### src/rtl/instruction_fetch_stage.sv
// rtl/instruction_fetch_stage.sv - PC owner, single-outstanding imem fetch, 2-bit BTB, output slot + skid
module instruction_fetch_stage #(
   parameter logic [31:0] RESET_PC    = 32'h0000_0000,
   parameter int          BTB_ENTRIES = 16,
   parameter int          BTB_IDX_W   = $clog2(BTB_ENTRIES)
) (
   input  logic        iClk,
   input  logic        iRst,
   output logic [31:0] oImemAddr,
   output logic        oImemReq,
   input  logic [31:0] iImemData,
   input  logic        iImemValid,
   input  logic        iStall,
   input  logic        iHalt,
   input  logic        iRedirect,
   input  logic [31:0] iRedirectPC,
   input  logic        iUpdateEn,
   input  logic [31:0] iUpdatePC,
   input  logic        iUpdateTaken,
   input  logic [31:0] iUpdateTarget,
   output logic [31:0] oInstruction,
   output logic [31:0] oNextPC,
   output logic        oBranchPredict,
   output logic        oValid
);
   localparam int TAG_W = 30 - BTB_IDX_W;

   logic [31:0] pc, reqPC, pcPlus4, nextFetch, respNextPC;
   logic        pending, discard, halted, reqPred;
   logic [31:0] skInstr, skNextPC;
   logic        skPred, skValid, skValidNext;
   logic        respLive, consume, predTaken;

   logic             btbValid  [BTB_ENTRIES];
   logic [TAG_W-1:0] btbTag    [BTB_ENTRIES];
   logic [31:0]      btbTarget [BTB_ENTRIES];
   logic [1:0]       btbCtr    [BTB_ENTRIES];

   logic [BTB_IDX_W-1:0] lkIdx, upIdx;
   logic [TAG_W-1:0]     lkTag, upTag;
   logic                 upHit;
   logic                 unusedUpdLsb;

   assign lkIdx     = pc[BTB_IDX_W+1:2];
   assign lkTag     = pc[31:BTB_IDX_W+2];
   assign predTaken = btbValid[lkIdx] && (btbTag[lkIdx] == lkTag) && btbCtr[lkIdx][1];
   assign pcPlus4   = pc + 32'd4;
   assign nextFetch = predTaken ? btbTarget[lkIdx] : pcPlus4;

   assign upIdx        = iUpdatePC[BTB_IDX_W+1:2];
   assign upTag        = iUpdatePC[31:BTB_IDX_W+2];
   assign upHit        = btbValid[upIdx] && (btbTag[upIdx] == upTag);
   assign unusedUpdLsb = ^iUpdatePC[1:0];

   assign respLive   = iImemValid && pending && !discard;
   assign consume    = !oValid || !iStall;
   assign respNextPC = reqPC + 32'd4;

   // Skid occupancy after this edge; a full skid blocks issue so it can never overflow.
   always_comb begin
      skValidNext = 1'b0;
      if (!iRedirect) begin
         if (consume) skValidNext = skValid && respLive;
         else         skValidNext = skValid || respLive;
      end
   end

   assign oImemAddr = pc;
   assign oImemReq  = !iRst && !iRedirect && !halted && !discard &&
                      (!pending || iImemValid) && !skValidNext;

   always_ff @(posedge iClk or posedge iRst) begin
      if (iRst) begin
         pc             <= RESET_PC;
         reqPC          <= 32'd0;
         reqPred        <= 1'b0;
         pending        <= 1'b0;
         discard        <= 1'b0;
         halted         <= 1'b0;
         oValid         <= 1'b0;
         oInstruction   <= 32'd0;
         oNextPC        <= 32'd0;
         oBranchPredict <= 1'b0;
         skValid        <= 1'b0;
         skInstr        <= 32'd0;
         skNextPC       <= 32'd0;
         skPred         <= 1'b0;
      end else if (iRedirect) begin
         pc      <= iRedirectPC;
         halted  <= 1'b0;
         oValid  <= 1'b0;
         skValid <= 1'b0;
         // A still-outstanding response belongs to the flushed path and must be eaten on arrival.
         if (pending && !iImemValid) begin
            discard <= 1'b1;
         end else begin
            pending <= 1'b0;
            discard <= 1'b0;
         end
      end else begin
         if (iHalt) halted <= 1'b1;
         if (iImemValid && discard) begin
            discard <= 1'b0;
            pending <= 1'b0;
         end else if (oImemReq) begin
            pending <= 1'b1;
            reqPC   <= pc;
            reqPred <= predTaken;
            pc      <= nextFetch;
         end else if (iImemValid) begin
            pending <= 1'b0;
         end

         if (consume) begin
            if (skValid) begin
               oInstruction   <= skInstr;
               oNextPC        <= skNextPC;
               oBranchPredict <= skPred;
               oValid         <= 1'b1;
               skValid        <= respLive;
               if (respLive) begin
                  skInstr  <= iImemData;
                  skNextPC <= respNextPC;
                  skPred   <= reqPred;
               end
            end else if (respLive) begin
               oInstruction   <= iImemData;
               oNextPC        <= respNextPC;
               oBranchPredict <= reqPred;
               oValid         <= 1'b1;
            end else begin
               oValid <= 1'b0;
            end
         end else if (respLive) begin
            skInstr  <= iImemData;
            skNextPC <= respNextPC;
            skPred   <= reqPred;
            skValid  <= 1'b1;
         end
      end
   end

   always_ff @(posedge iClk or posedge iRst) begin
      if (iRst) begin
         for (int i = 0; i < BTB_ENTRIES; i++) begin
            btbValid[i[BTB_IDX_W-1:0]]  <= 1'b0;
            btbTag[i[BTB_IDX_W-1:0]]    <= '0;
            btbTarget[i[BTB_IDX_W-1:0]] <= 32'd0;
            btbCtr[i[BTB_IDX_W-1:0]]    <= 2'b00;
         end
      end else if (iUpdateEn) begin
         if (upHit) begin
            if (iUpdateTaken) begin
               btbCtr[upIdx]    <= (btbCtr[upIdx] == 2'b11) ? 2'b11 : btbCtr[upIdx] + 2'd1;
               btbTarget[upIdx] <= iUpdateTarget;
            end else begin
               btbCtr[upIdx] <= (btbCtr[upIdx] == 2'b00) ? 2'b00 : btbCtr[upIdx] - 2'd1;
            end
         end else if (iUpdateTaken) begin
            btbValid[upIdx]  <= 1'b1;
            btbTag[upIdx]    <= upTag;
            btbTarget[upIdx] <= iUpdateTarget;
            btbCtr[upIdx]    <= 2'b10;
         end
      end
   end
endmodule

### config.mk
export PLATFORM = asap7
export DESIGN_NAME = instruction_fetch_stage
export DESIGN_NICKNAME = d
export VERILOG_FILES = /design/src/rtl/instruction_fetch_stage.sv
export SDC_FILE = /design/constraint.sdc
export NUM_CORES = 2
export LEC_CHECK = 0
export BUFFER_PORTS_ARGS = -buffer_cell BUFx2_ASAP7_75t_R
export CORE_MARGIN = 2.5
export CORE_UTILIZATION = 55
export CORNER = TC
export CTS_CLUSTER_DIAMETER = 20
export DETAILED_ROUTE_END_ITERATION = 6
export PLACE_DENSITY = 0.72
export SETUP_SLACK_MARGIN = 50.0
export SLEW_MARGIN = 10
export SYNTH_ARGS = -nofsm -noshare
export SYNTH_HDL_FRONTEND = slang
export SYNTH_SLANG_ARGS = --single-unit
### constraint.sdc
# times in ps, capacitances in fF
create_clock -name iClk -period 7020 [get_ports iClk]
set_input_delay 702 -clock iClk [delete_from_list [all_inputs] [get_ports iClk]]
set_output_delay 702 -clock iClk [all_outputs]
set_load 5 [all_outputs]
======== After elaboration in Yosys (flattened, before gate mapping) ========
Cells that the tools add are included.
word-level totals
  register bits after elaboration ......... 1176
  latch bits .............................. 0
  RAM bits ................................ 0
  memory bits (read-only) ................. 0
  bits of input ports ..................... 136
  output and inout bits ................... 99
  memories ................................ 0
cells by class
  add/sub/neg operators ................... 4
  multiply operators ...................... 0
  divide/modulo/power cells ............... 0
  order comparisons ....................... 3
  equality and inequality tests ........... 6
  shifts and indexed selects .............. 0
  mux-type cells .......................... 77
  bitwise logic cells ..................... 9
  reductions and logical operators ........ 43
operator list
  cell                   number
  $mux 32                20
  $bwmux 512             1
  $bwmux 416             1
  $bmux 26 s4            2
  $mux 26                5
  $bmux 32 s4            1
  $demux 32 s4           1
  $demux 26 s4           1
  $add 32x3->32 const B  2
  $bwmux 32              2
  $eq 26x26->1           2
  $or 16x16->16          2
  $mux 1                 30
  $and 16x16->16         1
  $bmux 2 s4             2
  $not 16->16            1
  $logic_and 1x1->1      14
  $mux 2                 7
  $reduce_bool 2->1      6
  $ge 5x5->1 const B     2
  $not 4->5              2
  $reduce_and 2->1       5
  $logic_not 1->1        9
  $reduce_and 3->1       3
  13 further kinds       20

======== Logic depth before layout (Yosys ltp) ========
  depth after elaboration ................. 11
  gate-level depth with buffers ........... 19
  depth with buffers taken out ............ 11

======== Worst setup path after synthesis ========
No wires, ideal clock.
  path kind ............................... input-to-output
  start point ............................. in iImemValid
  end point ............................... out oImemReq
  arrival ................................. 927.2 ps
  required time ........................... 6318.0 ps
  path slack .............................. 5390.8 ps
  stages .................................. 9
  path buffers ............................ 3
  path through ............................ INVx1 -> OR3x1 -> BUFx2 -> MAJx2 -> INVx1 -> OR2x2 -> INVx1 -> BUFx2 -> BUFx2
between the ends
  longest elaborated chain between the ends .. 7
  elaborated cells on any way between the ends .. 10
  classes of those cells .................. 2 x mux; 8 x reduce/logical
ends and longest elaborated chain
  item                                                   RTL line  source
  start: declaration                                     12        input logic iImemValid,
  $logic_and 1x1->1 (2 in series)                        55        assign respLive = iImemValid && pending && !discard;
  $logic_or 1x1->1 or $logic_and 1x1->1 (tied branches)  64, 63
  $mux 1                                                 63        if (consume) skValidNext = skValid && respLive;
  $mux 1                                                 62        if (!iRedirect) begin
  $logic_not 1->1                                        70        (!pending || iImemValid) && !skValidNext;
  $logic_and 1x1->1 *                                    70
  end: declaration                                       10        output logic oImemReq,
Every way passes the cells marked *; elsewhere a longest branch is shown, timed or not.

======== Final worst setup path ========
  start point ............................. in iRedirect
  end point ............................... out oImemReq
between the ends
  longest elaborated chain between the ends .. 6
  elaborated cells on any way between the ends .. 8
  classes of those cells .................. 1 x mux; 7 x reduce/logical
ends and longest elaborated chain
  item                             RTL line  source
  start: declaration               15        input logic iRedirect,
  $logic_not 1->1                  69        assign oImemReq = !iRst && !iRedirect && !halted && !discard &&
  $logic_and 1x1->1 (4 in series)  69
  $logic_and 1x1->1 *              70
Marks and branches as above.

==> impl_metrics.py <==
metrics = {
    "outcome": {
        "outcome": "finished with violations",
        "violations": "slew limit",
    },
    "cells_and_area": {
        "instances_no_fill": 8517,
        "final_common_cell": "NAND2x1",
        "area_delta_synth_final_pct": 7.32,
        "fin_util": 0.597,
        "multiInputGateArea_um2": 462,
        "layout_common_cells": "NAND2x1 (1714), DFFASRHQNx1 (1176), TIEHIx1 (1176)",
        "drive_above_1_share": 0.304,
        "final_nets": 8215,
        "regArea_um2": 446,
        "fill_cells": 9257,
        "antenna_cells": 0,
    },
    "synthesis": {
        "ys_ff_latch": 1176,
        "synthDistinctLibCells": 36,
        "avgSynthCellArea_um2": 0.137,
        "synth_cells": 7155,
        "seq_area_frac_synth": 0.453,
        "ys.flop_type": "DFFASRHQNx1",
        "async_reset_ff_frac": 1.00,
        "yosysWarnings": 1,
        "synth_area_um2": 983,
    },
    "placed_design": {
        "pre_cts_ws_ps": 5338,
        "place.detailed.hpwl_um": 15000,
        "dp.cells": 8394,
        "place_congestion": 0.585,
        "port_buffers": 232,
    },
    "clock_tree": {
        "clk_latency_ps": 112,
        "cts_buffer_depth": 3,
        "h-tree-depth": 3,
        "clkSinkCount": 1176,
        "cts_tree": "built",
        "cts_setup_buffers": 0,
        "ctsResizeCount": 0,
        "cts-root-buf": "BUFx8",
        "cts.clk_slew.worst_paths_ps": 16,
        "postCtsHoldBufs": 0,
        "cts_buffers": 67,
    },
    "worst_setup_path": {
        "cp_max_fo": 44,
        "required_ps": 6318,
        "critical_path.max_stage_delay_ps": 63,
        "r2r_end": "oImemAddr[14]",
        "worst_ep_arrival_time_ps": 986,
        "path_delay_family": "buffers and inverters",
        "crit_top_cell": "BUFx2",
        "cp_cell_sequence": "BUFx2 > OR5x1 > OR2x2 > INVx1 > BUFx3 > BUFx2",
        "r2r-start": "oImemAddr[3]",
        "path_class": "in2out",
        "crit_path_start_kind": "input port",
        "critPathBufInv": 4,
        "r2r_cells": 14,
        "end_kind": "primary output",
        "critPathSlowestCell": "OR5x1",
        "r2r_slack_ps": 5993,
    },
    "hold_path": {
        "min_path_type": "reg2reg",
        "min_to": "oNextPC[26]",
        "worstHoldPathCells": 1,
        "worstHoldStart": "oNextPC[26]",
    },
    "routing": {
        "first_pass_iters": 5,
        "drc": 0,
        "drtIter0Drc": 2191,
        "wl_um": 25200,
        "route.antenna.remaining_nets": 0,
        "post_drt_wl_per_cell_um": 2.96,
        "viasPerCell": 8.33,
        "vias": 71000,
    },
    "run": {
        "cap_violations": 0,
    },
    "sta": {
        "period_share": 0.240,
        "max_freq_mhz": 592,
        "setup_ws_ps": 5332,
        "drv_slew": 179,
        "fin_crit_ps": 1688,
        "whs_ps": 57.1,
        "fin_setup_tns_ps": 0,
        "setup_viol": 0,
        "finalHoldViolCount": 0,
        "worst_slew_pin_slew_ps": 406,
        "slew_headroom": -0.269,
        "rsz0062_at_grt": "no",
        "fin_worst_skew_ps": 11.8,
    },
    "die": {
        "die_y_um": 47.3,
        "die_w_um": 47.3,
        "die-area_um2": 2240,
        "io_pins": 235,
        "num_rows": 155,
        "core_area_um2": 1770,
        "initial_core_util": 0.556,
    },
    "grt": {
        "grt_pass1_wl_um": 36600,
        "gr-total-overflow": 0,
        "grt_max_degree": 191,
        "grt_pass1_vias": 59900,
        "grt_usage": 0.131,
    },
    "pwr": {
        "powerDensity_nw_per_um2": 578,
        "irDropWorstVdd_mv": 0.369,
        "p_leak_nw": 740,
    },
}
## worst reg2reg max path: stages, from the launching register on
cell         delay, ps
DFFASRHQNx1        125
BUFx3               66
INVx4               49
BUFx3               71
BUFx3               82
OA211x2            146
OR3x1               30
OA211x2             39
NOR2x1              31
XNOR2x2             46
OR4x1               42
NOR3x1             109
NAND2x1             86
OR3x1               66
AO31x2              26
## state kept, by name (all words and copies together), names as in the netlist, 16 cells and up
name / cells
btbCtr: 32
btbTag: 416
btbTarget: 512
btbValid: 16
oImemAddr: 32
oInstruction: 32
oNextPC: 32
reqPC: 32
skInstr: 32
skNextPC: 32
## cell families after synthesis
| logic type | share of synthesized area |
|---|---|
| AOI/OAI and AO/OA | 0.240 |
| buffers and inverters | 0.0772 |
| adders and majority gates | 0.000400 |
| DFF | 0.453 |
| and+or+nand+nor | 0.219 |
| other | 0.0000445 |
| xor gates and xnor gates | 0.00962 |
## metal layers
layer  vias to the layer above  routed length (µm)  GRT usage
M7                           -                   0  0.0000744
M6                           0                   7  0.0000274
M5                           6                 497     0.0180
M4                         339                4000     0.0398
M3                        5766               12100      0.261
M2                       40300                8610      0.323
M1                       24600                   -          -
## synthesized netlist by cell type, types with 6 or more instances
library cell  instances  area share
NAND2x1            1714        0.15
DFFASRHQNx1        1176        0.45
OA21x2             1046        0.11
OA211x2             687       0.081
INVx1               638       0.028
BUFx2               624       0.046
OR3x1               263       0.023
AO21x1              241       0.021
AND3x1              167       0.015
AND2x2              119       0.011
NOR2x1               85      0.0076
OR2x2                43      0.0038
OA33x2               42      0.0062
XNOR2x2              39      0.0064
AO22x1               37      0.0049
AOI21x1              36      0.0043
OAI21x1              30      0.0036
BUFx3                29      0.0026
AO221x1              26      0.0039
OR4x1                20      0.0021
XOR2x2               20      0.0033
AOI22x1              12      0.0018
OR5x1                11      0.0013
AND4x1                8     0.00083
AO31x2                7      0.0017
AO32x1                6     0.00071
## worst max-delay path by stage
stage / from / endpoint / slack (ps) / cells past startpoint
6_report: iRedirect / oImemReq / 5332 / 6
5_1_grt: iRedirect / oImemReq / 5331 / 6
4_1_cts: iRedirect / oImemReq / 5338 / 6
3_5_place_dp: iRedirect / oImemReq / 5338 / 6
3_3_place_gp: iRedirect / oImemReq / 5340 / 6
2_1_floorplan: iRst / btbCtr[0] / 3010 / 1
## through the flow
stage                     power, mW  instance area, µm²
after floorplan               0.449                1030
after global placement        0.457                1030
after detailed placement      0.459                1030
after CTS                     0.609                1050
after global routing          0.626                1060
final                         0.610                1060
## power by group
part / internal, mW / leakage, nW / total [mW] / switching [mW]
Sequential: 0.234 / 228 / 0.269 / 0.0343
Combinational: 0.0982 / 468 / 0.189 / 0.0901
Clock: 0.0818 / 43.2 / 0.152 / 0.0705
## final cells by class
type | instances | share of cell area
Multi-Input combinational cell | 4687 | 0.437
Sequential cell | 1176 | 0.422
Tie cell | 1176 | 0.0487
Timing Repair Buffer | 333 | 0.0272
Inverter | 638 | 0.0267
Clock buffer | 106 | 0.0259
Tap cell | 388 | 0.0107
Clock inverter | 13 | 0.000981
(Power assumes the default switching activity.)
